File: src/rtl/riscv_ctrl_pkg.sv
// Shared encodings for the multicycle RISC-V control unit: FSM states, opcodes,
// instruction classes and ALU operation codes.
package riscv_ctrl_pkg;

    localparam int unsigned STATE_W  = 3;
    localparam int unsigned OPCODE_W = 7;
    localparam int unsigned FUNCT3_W = 3;
    localparam int unsigned ALUOP_W  = 2;
    localparam int unsigned CLASS_W  = 3;

    typedef enum logic [STATE_W-1:0] {
        ST_FETCH  = 3'd0,
        ST_DECODE = 3'd1,
        ST_EXEC   = 3'd2,
        ST_MEM    = 3'd3,
        ST_WB     = 3'd4,
        ST_TRAP   = 3'd5
    } ctrl_state_e;

    typedef enum logic [CLASS_W-1:0] {
        CLS_NONE  = 3'd0,
        CLS_RTYPE = 3'd1,
        CLS_ITYPE = 3'd2,
        CLS_LD    = 3'd3,
        CLS_SD    = 3'd4,
        CLS_BR    = 3'd5
    } instr_class_e;

    localparam logic [OPCODE_W-1:0] OP_RTYPE  = 7'b0110011;
    localparam logic [OPCODE_W-1:0] OP_ITYPE  = 7'b0010011;
    localparam logic [OPCODE_W-1:0] OP_LOAD   = 7'b0000011;
    localparam logic [OPCODE_W-1:0] OP_STORE  = 7'b0100011;
    localparam logic [OPCODE_W-1:0] OP_BRANCH = 7'b1100011;

    localparam logic [FUNCT3_W-1:0] F3_BEQ = 3'b000;
    localparam logic [FUNCT3_W-1:0] F3_BNE = 3'b001;

    localparam logic [ALUOP_W-1:0] ALUOP_ADD   = 2'b00;
    localparam logic [ALUOP_W-1:0] ALUOP_SUB   = 2'b01;
    localparam logic [ALUOP_W-1:0] ALUOP_FUNCT = 2'b10;

    // beq takes on zero, bne on non-zero; funct3[0] selects the sense.
    function automatic logic branch_taken(input logic zero, input logic [FUNCT3_W-1:0] funct3);
        return zero ^ funct3[0];
    endfunction

endpackage

File: src/rtl/multicycle_control_unit_if.sv
// Control bus between the multicycle control unit (master) and its datapath (slave).
interface multicycle_control_unit_if;
    import riscv_ctrl_pkg::*;

    logic [OPCODE_W-1:0] opcode;
    logic [FUNCT3_W-1:0] funct3;
    logic                zero;
    logic                mem_ready;

    logic                mem_req;
    logic                mem_we;
    logic                ir_write;
    logic                pc_write;
    logic                pc_src;
    logic                reg_write;
    logic                mem_to_reg;
    logic                alu_src;
    logic [ALUOP_W-1:0]  alu_op;
    logic                instr_done;
    logic                trap;
    logic [STATE_W-1:0]  state;

    modport master (
        input  opcode, funct3, zero, mem_ready,
        output mem_req, mem_we, ir_write, pc_write, pc_src, reg_write,
               mem_to_reg, alu_src, alu_op, instr_done, trap, state
    );

    modport slave (
        output opcode, funct3, zero, mem_ready,
        input  mem_req, mem_we, ir_write, pc_write, pc_src, reg_write,
               mem_to_reg, alu_src, alu_op, instr_done, trap, state
    );

endinterface

File: src/rtl/instr_class_decoder.sv
// Maps opcode/funct3 to an instruction class; anything unsupported decodes as illegal.
module instr_class_decoder
    import riscv_ctrl_pkg::*;
#(
    parameter int unsigned EN_ITYPE = 1,
    parameter int unsigned EN_BNE   = 1
) (
    input  logic [OPCODE_W-1:0] opcode_i,
    input  logic [FUNCT3_W-1:0] funct3_i,
    output instr_class_e        class_o,
    output logic                illegal_o
);

    always_comb begin
        class_o   = CLS_NONE;
        illegal_o = 1'b0;
        case (opcode_i)
            OP_RTYPE: class_o = CLS_RTYPE;
            OP_ITYPE: begin
                if (EN_ITYPE != 0) class_o = CLS_ITYPE;
            end
            OP_LOAD:  class_o = CLS_LD;
            OP_STORE: class_o = CLS_SD;
            OP_BRANCH: begin
                if (funct3_i == F3_BEQ || (EN_BNE != 0 && funct3_i == F3_BNE)) class_o = CLS_BR;
            end
            default:  class_o = CLS_NONE;
        endcase
        illegal_o = (class_o == CLS_NONE);
    end

endmodule

File: src/rtl/multicycle_control_unit.sv
// Multicycle RISC-V control FSM: FETCH/DECODE/EXEC/MEM/WB with memory-wait
// timeout and an absorbing TRAP state.
module multicycle_control_unit
    import riscv_ctrl_pkg::*;
#(
    parameter int unsigned MEM_TIMEOUT = 15,
    parameter int unsigned EN_ITYPE    = 1,
    parameter int unsigned EN_BNE      = 1
) (
    input  logic                       clk,
    input  logic                       rst,
    multicycle_control_unit_if.master  bus
);

    // Counter only needs to reach MEM_TIMEOUT-1: the cycle that would reach the limit traps instead.
    localparam int unsigned CNT_W    = (MEM_TIMEOUT < 2) ? 1 : $clog2(MEM_TIMEOUT);
    localparam int unsigned TMO_LAST = (MEM_TIMEOUT == 0) ? 0 : MEM_TIMEOUT - 1;

    ctrl_state_e        state_q, state_d;
    instr_class_e       class_q, class_d;
    logic [CNT_W-1:0]   wait_q, wait_d;

    instr_class_e       dec_class;
    logic               dec_illegal;
    logic               timeout_hit_c;

    logic               mem_req_c;
    logic               mem_we_c;
    logic               ir_write_c;
    logic               pc_write_c;
    logic               pc_src_c;
    logic               reg_write_c;
    logic               mem_to_reg_c;
    logic               alu_src_c;
    logic [ALUOP_W-1:0] alu_op_c;
    logic               instr_done_c;
    logic               trap_c;

    instr_class_decoder #(
        .EN_ITYPE (EN_ITYPE),
        .EN_BNE   (EN_BNE)
    ) u_decoder (
        .opcode_i  (bus.opcode),
        .funct3_i  (bus.funct3),
        .class_o   (dec_class),
        .illegal_o (dec_illegal)
    );

    always_ff @(posedge clk or posedge rst) begin
        if (rst) begin
            state_q <= ST_FETCH;
            class_q <= CLS_NONE;
            wait_q  <= '0;
        end else begin
            state_q <= state_d;
            class_q <= class_d;
            wait_q  <= wait_d;
        end
    end

    // Next state and control outputs; outputs depend on mem_ready in FETCH/MEM.
    always_comb begin
        state_d       = state_q;
        class_d       = class_q;
        wait_d        = wait_q;
        mem_req_c     = 1'b0;
        mem_we_c      = 1'b0;
        ir_write_c    = 1'b0;
        pc_write_c    = 1'b0;
        pc_src_c      = 1'b0;
        reg_write_c   = 1'b0;
        mem_to_reg_c  = 1'b0;
        alu_src_c     = 1'b0;
        alu_op_c      = ALUOP_ADD;
        instr_done_c  = 1'b0;
        trap_c        = 1'b0;
        timeout_hit_c = (MEM_TIMEOUT != 0) && (wait_q == CNT_W'(TMO_LAST));

        case (state_q)
            ST_FETCH: begin
                mem_req_c = 1'b1;
                if (bus.mem_ready) begin
                    ir_write_c = 1'b1;
                    pc_write_c = 1'b1;
                    state_d    = ST_DECODE;
                end else if (timeout_hit_c) begin
                    state_d = ST_TRAP;
                end else begin
                    wait_d = wait_q + CNT_W'(1);
                end
            end
            ST_DECODE: begin
                class_d = dec_class;
                state_d = dec_illegal ? ST_TRAP : ST_EXEC;
            end
            ST_EXEC: begin
                case (class_q)
                    CLS_RTYPE: begin
                        alu_op_c = ALUOP_FUNCT;
                        state_d  = ST_WB;
                    end
                    CLS_ITYPE: begin
                        alu_src_c = 1'b1;
                        alu_op_c  = ALUOP_FUNCT;
                        state_d   = ST_WB;
                    end
                    CLS_LD, CLS_SD: begin
                        alu_src_c = 1'b1;
                        alu_op_c  = ALUOP_ADD;
                        state_d   = ST_MEM;
                    end
                    CLS_BR: begin
                        alu_op_c     = ALUOP_SUB;
                        pc_write_c   = branch_taken(bus.zero, bus.funct3);
                        pc_src_c     = branch_taken(bus.zero, bus.funct3);
                        instr_done_c = 1'b1;
                        state_d      = ST_FETCH;
                    end
                    default: state_d = ST_TRAP;
                endcase
            end
            ST_MEM: begin
                mem_req_c = 1'b1;
                mem_we_c  = (class_q == CLS_SD);
                if (bus.mem_ready) begin
                    if (class_q == CLS_SD) begin
                        instr_done_c = 1'b1;
                        state_d      = ST_FETCH;
                    end else begin
                        state_d = ST_WB;
                    end
                end else if (timeout_hit_c) begin
                    state_d = ST_TRAP;
                end else begin
                    wait_d = wait_q + CNT_W'(1);
                end
            end
            ST_WB: begin
                reg_write_c  = 1'b1;
                mem_to_reg_c = (class_q == CLS_LD);
                instr_done_c = 1'b1;
                state_d      = ST_FETCH;
            end
            ST_TRAP: begin
                trap_c = 1'b1;
            end
            default: state_d = ST_TRAP;
        endcase

        // Every state change starts a fresh wait window.
        if (state_d != state_q) wait_d = '0;

        // Outputs are silenced while reset is held, even though the state already reads FETCH.
        if (rst) begin
            mem_req_c    = 1'b0;
            mem_we_c     = 1'b0;
            ir_write_c   = 1'b0;
            pc_write_c   = 1'b0;
            pc_src_c     = 1'b0;
            reg_write_c  = 1'b0;
            mem_to_reg_c = 1'b0;
            alu_src_c    = 1'b0;
            alu_op_c     = ALUOP_ADD;
            instr_done_c = 1'b0;
            trap_c       = 1'b0;
        end
    end

    assign bus.mem_req    = mem_req_c;
    assign bus.mem_we     = mem_we_c;
    assign bus.ir_write   = ir_write_c;
    assign bus.pc_write   = pc_write_c;
    assign bus.pc_src     = pc_src_c;
    assign bus.reg_write  = reg_write_c;
    assign bus.mem_to_reg = mem_to_reg_c;
    assign bus.alu_src    = alu_src_c;
    assign bus.alu_op     = alu_op_c;
    assign bus.instr_done = instr_done_c;
    assign bus.trap       = trap_c;
    assign bus.state      = state_q;

endmodule

File: src/flat_wrapper.sv
// flat-port wrapper written by rule: the top's interface ports become plain ports
module multicycle_control_unit_flat import riscv_ctrl_pkg::*;
#(
    parameter int unsigned MEM_TIMEOUT = 15,
    parameter int unsigned EN_ITYPE    = 1,
    parameter int unsigned EN_BNE      = 1
)
  (clk, rst, bus_opcode, bus_funct3, bus_zero, bus_mem_ready, bus_mem_req, bus_mem_we, bus_ir_write, bus_pc_write, bus_pc_src, bus_reg_write, bus_mem_to_reg, bus_alu_src, bus_alu_op, bus_instr_done, bus_trap, bus_state);
  multicycle_control_unit_if bus_i ();
  input  logic clk;
  input  logic rst;
  input wire logic [$bits(bus_i.opcode)-1:0] bus_opcode;
  input wire logic [$bits(bus_i.funct3)-1:0] bus_funct3;
  input wire logic [$bits(bus_i.zero)-1:0] bus_zero;
  input wire logic [$bits(bus_i.mem_ready)-1:0] bus_mem_ready;
  output wire logic [$bits(bus_i.mem_req)-1:0] bus_mem_req;
  output wire logic [$bits(bus_i.mem_we)-1:0] bus_mem_we;
  output wire logic [$bits(bus_i.ir_write)-1:0] bus_ir_write;
  output wire logic [$bits(bus_i.pc_write)-1:0] bus_pc_write;
  output wire logic [$bits(bus_i.pc_src)-1:0] bus_pc_src;
  output wire logic [$bits(bus_i.reg_write)-1:0] bus_reg_write;
  output wire logic [$bits(bus_i.mem_to_reg)-1:0] bus_mem_to_reg;
  output wire logic [$bits(bus_i.alu_src)-1:0] bus_alu_src;
  output wire logic [$bits(bus_i.alu_op)-1:0] bus_alu_op;
  output wire logic [$bits(bus_i.instr_done)-1:0] bus_instr_done;
  output wire logic [$bits(bus_i.trap)-1:0] bus_trap;
  output wire logic [$bits(bus_i.state)-1:0] bus_state;
  assign bus_i.opcode = bus_opcode;
  assign bus_i.funct3 = bus_funct3;
  assign bus_i.zero = bus_zero;
  assign bus_i.mem_ready = bus_mem_ready;
  assign bus_mem_req = bus_i.mem_req;
  assign bus_mem_we = bus_i.mem_we;
  assign bus_ir_write = bus_i.ir_write;
  assign bus_pc_write = bus_i.pc_write;
  assign bus_pc_src = bus_i.pc_src;
  assign bus_reg_write = bus_i.reg_write;
  assign bus_mem_to_reg = bus_i.mem_to_reg;
  assign bus_alu_src = bus_i.alu_src;
  assign bus_alu_op = bus_i.alu_op;
  assign bus_instr_done = bus_i.instr_done;
  assign bus_trap = bus_i.trap;
  assign bus_state = bus_i.state;
  multicycle_control_unit #(.MEM_TIMEOUT(MEM_TIMEOUT), .EN_ITYPE(EN_ITYPE), .EN_BNE(EN_BNE)) u_core (.clk(clk), .rst(rst), .bus(bus_i));
endmodule
File: config.mk
export PLATFORM = asap7
export DESIGN_NAME = multicycle_control_unit_flat
export DESIGN_NICKNAME = d
export VERILOG_FILES = /design/src/rtl/riscv_ctrl_pkg.sv /design/src/rtl/multicycle_control_unit_if.sv /design/src/rtl/instr_class_decoder.sv /design/src/rtl/multicycle_control_unit.sv /design/src/flat_wrapper.sv
export SDC_FILE = /design/constraint.sdc
export NUM_CORES = 1
export LEC_CHECK = 0
export BUFFER_PORTS_ARGS = -buffer_cell BUFx2_ASAP7_75t_R
export CAP_MARGIN = 20
export CORE_AREA = 0.8 0.8 7.7 7.9
export CORNER = TC
export CTS_CLUSTER_SIZE = 12
export DETAILED_ROUTE_END_ITERATION = 8
export DIE_AREA = 0 0 8.5 8.7
export GPL_ROUTABILITY_DRIVEN = 0
export HOLD_SLACK_MARGIN = 12.0
export PLACE_DENSITY = 0.6
export SLEW_MARGIN = 20
export SYNTH_ARGS = -nofsm -noshare
export SYNTH_HDL_FRONTEND = slang
export SYNTH_SLANG_ARGS = --single-unit
export TNS_END_PERCENT = 1
File: constraint.sdc
# times in ps, capacitances in fF
create_clock -name clk -period 270 [get_ports clk]
set_clock_uncertainty 15 [all_clocks]
set_input_delay 27 -clock clk [delete_from_list [all_inputs] [get_ports clk]]
set_output_delay 27 -clock clk [all_outputs]
set_load 5 [all_outputs]
Yosys cells after proc, flatten, opt, wreduce, memory -nomap -nowiden
Index checks and enable logic that the tools add are counted.
Storage, ports and cells
  register bits: 10
  bits in latches: 0
  bits in writable memories: 0
  memory bits (read-only): 0
  bits of input ports: 14
  output and inout port bits: 15
  word-level logic and storage cells: 77
  memories kept: 0
Operators by class
  add/sub/neg operators: 1
  $mul: 0
  div/mod/pow operators: 0
  magnitude comparators: 0
  equal/unequal tests: 20
  shifts and indexed selects: 0
  muxes and demuxes: 42
  bitwise operators: 1
  reductions and logical operators: 10
Operators by type and width (count)
  2-to-1 mux 1 bit: 24
  2-to-1 mux 3 bit: 6
  one-hot mux 3 bit (6 select lines): 1
  2-to-1 mux 4 bit: 4
  one-hot mux 3 bit (5 select lines): 1
  equality test 7 x 6 -> 1 bit, second input constant: 2
  equality test 3 x 2 -> 1 bit, second input constant: 4
  equality test 3 bit, second input constant: 4
  equality test 3 x 1 -> 1 bit, second input constant: 3
  logical NOT 3 bit: 3
  one-hot mux 3 bit (3 select lines): 1
  equality test 7 x 2 -> 1 bit, second input constant: 1
  equality test 7 x 5 -> 1 bit, second input constant: 1
  equality test 7 bit, second input constant: 1
  OR reduction 2 bit: 3
  adder 4 x 1 -> 4 bit, second input constant: 1
  equality test 4 bit, second input constant: 1
  2-to-1 mux 2 bit: 2
  one-hot mux 2 bit (2 select lines): 1
  != test 3 bit: 1
  one-hot mux 1 bit (3 select lines): 1
  AND reduction 3 bit: 1
  OR reduction 3 bit: 1
  != test 2 x 1 -> 1 bit, second input constant: 1
  5 further kinds: 5

Depth between registers and ports, before layout
Gate-level depths: netlist of run 1.
  word-level depth: 10
  gate-level depth with buffers: 7
  mapped depth without buffers: 6

Modules after synthesis
Synthesis of run 1 repeated with hierarchy kept, for this count alone.
Unflattened totals
  cells, all modules: 118
  area, all modules: 14.332 µm²
By module, submodules not included
  multicycle_control_unit: times used 1, cells an instance 103, area an instance 12.903 µm², seq. area each 3.791 µm²
  instr_class_decoder: times used 1, cells an instance 15, area an instance 1.429 µm², seq. area each 0.000 µm²

Least setup slack after synthesis of run 1
No wires, ideal clock.
  path type: reg-to-output
  from: register u_core.state_q[1] (netlist: u_core.bus.state[1])
  to: output bus_instr_done
  data arrival time: 251.8 ps
  required time: 228.0 ps
  setup slack: -23.8 ps
  stages on the path, launching flop included: 8
  buffers on the path: 2
  cells stage by stage: DFFASRHQNx1 -> BUFx6f -> INVx4 -> AND3x1 -> AND2x2 -> AND4x1 -> BUFx3 -> AO221x1
On the way
  word-level cells in the longest chain between the ends: 3
  elaborated cells on any way between the ends: 5
  classes of those cells: 3 x eq/ne; 2 x mux
Ends and longest elaborated chain
  start: declaration: line multicycle_control_unit.sv:19  | ctrl_state_e state_q, state_d;
  start signal: assignment: line multicycle_control_unit.sv:55  | state_q <= state_d;
  equality test 3 bit / equality test 3 x 2 -> 1 bit (equally long branches): line multicycle_control_unit.sv:79  | case (state_q)
  one-hot mux 1 bit (3 select lines) *: line multicycle_control_unit.sv:79
  2-to-1 mux 1 bit *: line multicycle_control_unit.sv:154  | if (rst) begin
  end: declaration: line flat_wrapper.sv:25  | output wire logic [$bits(bus_i.instr_done)-1:0] bus_instr_done;
Mark *: on every way between the ends. The rest lies on a longest branch, timed or not.

Final worst setup path of run 1
Ends and elaborated chain as after synthesis.

==> results of run 1 <==
## worst reg2reg max path, delay by kind of cell (launching register included)
kind | cells | stage delay [ps]
compound gates | 1 | 27
xor+xnor | 1 | 27
buf+inv | 2 | 49
flops | 1 | 62
simple gates | 4 | 109
## cell type report
| class | instances | area, sq um |
|---|---|---|
| clock buffer | 4 | 0.3937 |
| timing repair buffer | 60 | 5.278 |
| fill | 269 | 27.38 |
| multi-input combinational | 77 | 8.427 |
| sequential | 10 | 3.791 |
| inverter | 17 | 0.9185 |
| tie | 10 | 0.4374 |
| tap | 52 | 1.516 |
## flip-flops by register name, indices dropped and copies added, names as in the netlist
register	count
u_core.class_q	3
u_core.wait_q	4
u_core.bus.state	3
## kinds of logic after synthesis
logic type,count (synthesis),share of synthesized area [%]
simple gates,50,35.44
buf+inv,23,11.99
compound gates,21,17.24
flops,10,27.84
xor+xnor,6,7.173
other cells,1,0.3212
## layout by cell type, fill, tap and decap left out, drive strengths merged
| cell type | instances |
|---|---|
| AND2 | 9 |
| BUF | 64 |
| OR3 | 7 |
| NAND2 | 3 |
| OAI22 | 2 |
| OR2 | 2 |
| AO21 | 5 |
| NOR2 | 4 |
| AO221 | 2 |
| XNOR2 | 3 |
| AND3 | 11 |
| OAI21 | 4 |
| TIEHI | 10 |
| XOR2 | 3 |
| AOI21 | 2 |
| OR4 | 7 |
| OA21 | 5 |
| INV | 17 |
| DFFASRHQN | 10 |
| AND4 | 7 |
| OA211 | 1 |
## through the flow
step / TNS [ps] / hold WS, ps / setup WS (ps)
2_1_floorplan: -56.12 / 17.82 / -10.73
3_3_place_gp: -71.88 / 40.54 / -14.91
3_5_place_dp: -88.49 / 40.58 / -18.90
4_1_cts: -393.9 / 15.79 / -40.88
5_1_grt: -541.4 / 15.92 / -50.52
6_report: -400.8 / 17.19 / -41.77
## power breakdown
part | switching [mW] | leakage (nW) | internal [mW]
registers | 0 | 1.74 | 0.0303
logic | 0.00712 | 22.1 | 0.00675
clock network | 0.0157 | 0.443 | 0.0237
## repair_timing
item	CTS	global route
hold endpoints to repair	12	0
hold buffers	6	0
setup buffers	2	0
resized for setup	17	0
pin swaps	2	0
endpoints found under the setup margin	14	17
## worst paths after layout
kind | startpoint | end | slack, ps | cells past startpoint
min in group asynchronous | rst | u_core.bus.state[1] | 28 | 5
max | u_core.bus.state[1] | bus_instr_done | -42 | 7
max reg2reg | u_core.bus.state[1] | u_core.wait_q[3] | -38 | 8
min reg2reg | u_core.class_q[1] | u_core.class_q[1] | 69 | 2
min | bus_opcode[4] | u_core.class_q[2] | 17 | 4
max in group asynchronous | rst | u_core.class_q[0] | 190 | 5
## routing by layer
metal / GRT usage, % / wire [um] / vias up / part of all wire, %
M1: - / - / 504 / -
M2: 11.28 / 109 / 624 / 37
M3: 11.31 / 149 / 72 / 50
M4: 1.809 / 26 / 17 / 8.8
M5: 1.733 / 11 / 0 / 3.7
M6: 0 / 0 / 0 / 0
M7: 0 / 0 / - / 0
==> metrics, run 1 <==
status finished with violations; failing checks setup timing; synth top area cells DFFASRHQNx1 28%, AND3x1 5.8%, OR4x1 5.2%; Critical Path RT 228 ps; Tot Pwr 83.61 uW; I/O pins 29; Routed Antenna Nets 0; DRT Pass-1 Iters 2; WS Path Type register to primary output; via count of the first global-routing pass 1226; fmax 3.208 GHz; Crit. End Element primary output; Cell Rows 26; starting density of the core 28.29%; Rel. slew slack 80.41%; total track usage 5.402%; Chip Width 8.500 um; dpl hpwl 251.2 um; Die ar. 73.95 sq um; commonest cells in the netlist 12 x INVx1, 10 x DFFASRHQNx1, 9 x AND3x1; fin. max-slew vios 0; Final Cycle Share 115.5%; Post-DP Area 19.39 sq um; Worst path max stage delay 62 ps; Final Hold Vio Count 0; YS warnings 1; fin nets 193; Synth area leader DFFASRHQNx1; most numerous cell in the Yosys netlist INVx1; Post-synth ARST share 100.0%; Max VDD drop 1.663 mV; Netlist cell types 31; Tmin final 311.8 ps; largest net degree at the start of global routing 14; DRC 0; Largest delay share family, worst path buffers and inverters; top-area cell type share of the netlist area 27.84%; HP Class input pin to register; first-pass GRT wire length 507 um; mapped cell area 13.62 sq um; power density over cell area 4027 mW/mm^2; Post-Layout Cell Count 230; DR vias 1217; P&R area growth vs syn 52.46%; CTS Buf Count 3; flip-flop and latch count after synthesis 10; Die Span Y 8.700 um; worst setup margin -41.77 ps; Routed WL 297 um; CP arrival 270 ps; CP max FO 5; Setup Viol. Count Final 15; H-tree depth 1; actual slew at the worst max-slew pin 62.69 ps; CTS tree built; crit path launch type register; Longest Clk Path Bufs 2; clock root cell BUFx2; RSZ-0062 raised after global routing yes; dominant synthesized flop cell DFFASRHQNx1; CP max stage cell DFFASRHQNx1; final core utilization 43.13%; gr ovfl total 0; clock-pin slew on the worst setup and hold paths 22 ps; # placed instances 218; gate count of the mapped netlist 111; I/O Buffers 28; worst-path cell chain BUFx6f > BUFx3 > NOR2x2 > AND2x2 > AND3x1 > AO221x2 > BUFx6f; Mapped Avg Cell Area 0.1227 sq um; design area 20.76 sq um; initial drt markers 10; Worst-Skew Late Latency 40 ps; P_leak 24.24 nW; fraction of layout cells with a size suffix above 1 57.30%; worst path bufs/invs 3; CP dominant cell by count BUFx6f; mean routed wirelength per cell 1.291 um; DR vias/cell 5.291; Max Cap Viol 0; CTS sink count 10; # diodes 0; register area share after synthesis 27.84%; core footprint 48.14 sq um
Power figures use the tool's default switching activity.
==> run 2: changes to the inputs <==
- PLACE_DENSITY: 0.6 -> 0.59
- clock period: 270 -> 350 ps (I/O delays scaled with it)
==> metrics, run 2 (synthesized netlist as in run 1, its figures left out) <==
status finished, final reports clean; dpl hpwl 233.2 um; Setup Viol. Count Final 0; cells on worst reg2reg path 6; Longest Clk Path Bufs 2; Max VDD drop 0.8292 mV; Crit. End Element primary output; commonest non-fill, non-tap cell in the layout BUFx2; Final Cycle Share 95.18%; crit path launch type register; HP Class input pin to asynchronous set/reset pin; Fill cells 255; Routed WL 278 um; fin. max-slew vios 0; Chip Width 8.500 um; Die Span Y 8.700 um; CP max FO 4; Die ar. 73.95 sq um; commonest non-fill, non-tap cells in the layout 36 x BUFx2, 12 x INVx1, 10 x DFFASRHQNx1, 10 x TIEHIx1, 9 x AND3x1; Multi-input gate area 8.150 sq um; Seq. cell area 3.791 sq um; Tmin final 333.1 ps; final core utilization 37.25%; largest net degree at the start of global routing 10; Cell Rows 26; stages on the worst setup path 6; fmax 3.002 GHz; flip-flop count of the largest register after layout 4; worst path bufs/invs 2; I/O Buffers 28; initial drt markers 10; core footprint 48.14 sq um; power density over cell area 3543 mW/mm^2; DRT Pass-1 Iters 2; worst-path cell chain INVx4 > AND3x1 > AND2x2 > AND4x1 > AO221x1 > BUFx2; I/O pins 29; total track usage 4.841%; first-pass GRT wire length 463 um; fraction of layout cells with a size suffix above 1 47.74%; DRC 0; via count of the first global-routing pass 1092; DR vias 1165; Largest delay share family, worst path simple AND/OR/NAND/NOR gates; Max Cap Viol 0; gr ovfl total 0; RSZ-0062 raised after global routing no; Final Hold Vio Count 0; DR vias/cell 5.628; mean routed wirelength per cell 1.343 um; CP max stage cell DFFASRHQNx1; # diodes 0; P_leak 17.24 nW; Biggest register u_core.wait_q; setup_tns 0 ps; CTS tree built; Routed Antenna Nets 0; P&R area growth vs syn 31.69%; Worst path max stage delay 73 ps; starting density of the core 28.29%; fin nets 170; CP arrival 283 ps; clock root cell BUFx2; Worst-Skew Late Latency 40 ps; Rel. slew slack 74.02%; H-tree depth 1; Critical Path RT 300 ps; CTS Buf Count 3; clock-pin slew on the worst setup and hold paths 20 ps; actual slew at the worst max-slew pin 83.13 ps; WS Path Type register to primary output; CTS sink count 10
run 2: path summary, 6_finish.rpt:
kind,startpoint,endpoint,slack [ps]
max in group asynchronous,rst,u_core.wait_q[2],243
min in group clk,bus_opcode[2],u_core.class_q[0],24
hold reg to reg,u_core.class_q[0],u_core.class_q[0],55
setup / recovery,u_core.bus.state[1],bus_instr_done,17
hold / removal,rst,u_core.wait_q[0],19
setup reg to reg,u_core.class_q[1],u_core.wait_q[3],39
run 2: power breakdown:
group | leakage, nW | internal, mW | switching, mW
registers | 1.74 | 0.0234 | 0
clock network | 0.443 | 0.0182 | 0.0118
logic | 15.1 | 0.00474 | 0.00530
total | 17.2 | 0.0464 | 0.0171
run 2: layer usage:
metal,vias up,track usage [%],wire (um)
M2,631,10.74,108
M7,-,0,0
M1,458,-,-
M5,0,1.849,11
M6,0,0,0
M3,60,9.726,140
M4,16,1.167,17
run 2: cell type report:
| class | count | area share, % |
|---|---|---|
| Clock buffer | 4 | 2.195 |
| Tie cell | 10 | 2.439 |
| Timing Repair Buffer | 37 | 15.37 |
| Multi-Input combinational cell | 77 | 45.45 |
| Tap cell | 52 | 8.455 |
| Sequential cell | 10 | 21.14 |
| Inverter | 17 | 4.959 |
run 2: stage by stage:
stage | instance area (sq um) | setup WS, ps | power, mW | hold slack (ps) | instances
after floorplan | 14.01 | 48.21 | 0.02913 | 24.50 | 120
after global placement | 17.00 | 38.25 | 0.03329 | 32.88 | 196
after detailed placement | 17.00 | 32.61 | 0.03339 | 32.62 | 196
after CTS | 17.93 | 15.46 | 0.06431 | 18.14 | 207
after global routing | 17.93 | 7.845 | 0.06610 | 19.98 | 207
final | 17.93 | 16.87 | 0.06353 | 18.99 | 207
run 2: what timing repair did:
action                                  CTS  global route
setup buffers                             2             0
endpoints found under the setup margin    3             0
hold buffers                              5             0
gates resized for setup                   0             0
hold endpoints to repair                  5             0
run 2: worst register-to-register path: stages, from the launching register on:
cell         delay (ps)
DFFASRHQNx1          93
INVx2                20
AND3x2               36
AO21x1               20
OA211x2              30
AND4x1               42
AND4x2               39
==> run 3: changes to the inputs <==
--- a/config.mk
+++ b/config.mk
@@ -10,4 +10,5 @@
 export CORE_AREA = 0.8 0.8 7.7 7.9
 export CORNER = TC
+export CTS_CLUSTER_DIAMETER = 20
 export CTS_CLUSTER_SIZE = 12
 export DETAILED_ROUTE_END_ITERATION = 8
==> constraint.sdc (replaced) <==
# times in ps, capacitances in fF
create_clock -name clk -period 350 [get_ports clk]
set_clock_uncertainty 15 [all_clocks]
set_input_delay 52.5 -clock clk [delete_from_list [all_inputs] [get_ports clk]]
set_output_delay 52.5 -clock clk [all_outputs]
set_load 5 [all_outputs]
==> metrics, run 3 (synthesized netlist as in run 1, its figures left out) <==
status finished, final reports clean; Tmin final 343.7 ps; CTS sink count 10; DRT Pass-1 Iters 2; setup_tns 0 ps; Routed Antenna Nets 0; Max Cap Viol 0; Chip Width 8.500 um; DR vias/cell 5.461; Crit. End Element primary output; WS Path Type register to primary output; largest net degree at the start of global routing 14; Fill cells 261; WL M3 140 um; Final Cycle Share 98.21%; actual slew at the worst max-slew pin 82.99 ps; final core utilization 37.25%; Max VDD drop 0.7222 mV; commonest non-fill, non-tap cell in the layout BUFx2; Critical Path RT 283 ps; fmax 2.909 GHz; Rel. slew slack 74.06%; RSZ-0062 raised after global routing no; CP max stage cell DFFASRHQNx1; CP dominant cell by count BUFx3; fin. max-slew vios 0; fin nets 167; Post-DP Area 17.18 sq um; H-tree depth 1; Longest Clk Path Bufs 2; P&R area growth vs syn 31.69%; commonest non-fill, non-tap cells in the layout 30 x BUFx2, 12 x INVx1, 10 x DFFASRHQNx1, 10 x TIEHIx1; Biggest register u_core.wait_q; Routed WL 275 um; I/O Buffers 28; Die Span Y 8.700 um; Largest delay share family, worst path buffers and inverters; fraction of layout cells with a size suffix above 1 48.03%; CTS tree built; Worst-Skew Late Latency 40 ps; crit path launch type register; CTS Buf Count 3; # diodes 0; starting density of the core 28.29%; Worst path max stage delay 78 ps; Seq. cell area 3.791 sq um; DRC 0; design area 17.93 sq um; CP max FO 5; total track usage 4.672%; DRT M2 WL 102 um; worst-path cell chain BUFx3 > BUFx3 > AND2x4 > AND4x1 > AO21x1 > BUFx2; P_leak 17.56 nW; CP arrival 276 ps; core footprint 48.14 sq um; worst path bufs/invs 3; M4 wire length 17 um; clock root cell BUFx2; reg2reg setup slack 23 ps; hold_buf cts 0; Die ar. 73.95 sq um; Setup Viol. Count Final 0; dpl hpwl 229.4 um; Cell Rows 26; gr ovfl total 0; Multi-input gate area 8.325 sq um; flip-flop count of the largest register after layout 4; mean routed wirelength per cell 1.348 um; DR vias 1114; first-pass GRT wire length 444 um; clock-pin slew on the worst setup and hold paths 22 ps; initial drt markers 7; via count of the first global-routing pass 1060; power density over cell area 3500 mW/mm^2; I/O pins 29; HP Class input pin to register; Final Hold Vio Count 0
[run 3: cell count changes in the layout (fill, tap and decap cells not counted)]
cell / previous run / this run
NOR2x1: 4 / 3
AND3x1: 9 / 8
BUFx2: 36 / 30
BUFx3: 4 / 7
AND3x4: 1 / 2
NOR2x2: 0 / 1
[run 3: per-layer routing]
layer / vias up / share of wire (%) / GRT usage, %
M7: - / 0 / 0
M6: 0 / 0 / 0
M5: 0 / 5.5 / 2.426
M4: 16 / 6.2 / 1.109
M3: 58 / 51 / 9.640
M2: 587 / 37 / 9.499
M1: 453 / - / -
[run 3: tightest hold or removal path, stage by stage]
cell and delay [ps]:
BUFx2 15, OR3x1 16, OAI21x1 7
[run 3: layout make-up]
cell class | instances | share of cell area [%]
Tie cell | 10 | 2.439
Inverter | 17 | 4.959
Tap cell | 52 | 8.455
Clock buffer | 4 | 2.195
Multi-Input combinational cell | 77 | 46.42
Sequential cell | 10 | 21.14
Timing Repair Buffer | 34 | 14.39
[run 3: final timing paths]
kind / from / cells past startpoint / endpoint
hold reg to reg: u_core.class_q[0] / 1 / u_core.class_q[0]
max in group asynchronous: rst / 3 / u_core.wait_q[1]
setup / recovery: u_core.bus.state[0] / 6 / bus_pc_write
hold / removal: bus_opcode[5] / 3 / u_core.class_q[1]
setup reg to reg: u_core.bus.state[0] / 8 / u_core.wait_q[1]
min in group asynchronous: rst / 3 / u_core.bus.state[2]
[run 3: metrics by stage]
step / setup slack [ps] / hold slack (ps) / instances / total power [mW]
final: 6.265 / 20.21 / 204 / 0.06277
after global routing: 0.07760 / 19.49 / 204 / 0.06497
after CTS: 2.121 / 19.12 / 202 / 0.06343
after detailed placement: 43.46 / 56.40 / 198 / 0.03340
after global placement: 44.52 / 56.15 / 198 / 0.03323
after floorplan: 30.71 / 42.00 / 120 / 0.02913
[run 3: what timing repair did]
action	4_1_cts	5_1_grt
pin swaps	0	1
setup buffers	0	2
endpoints found under the setup margin	3	3
resized for setup	2	2
[run 3: where the power goes]
| part | internal [mW] | leakage [nW] | total, mW | switching [mW] |
|---|---|---|---|---|
| Sequential | 0.0234 | 1.74 | 0.0234 | 0 |
| Combinational | 0.00418 | 15.4 | 0.00928 | 0.00509 |
| Clock | 0.0183 | 0.443 | 0.0301 | 0.0118 |
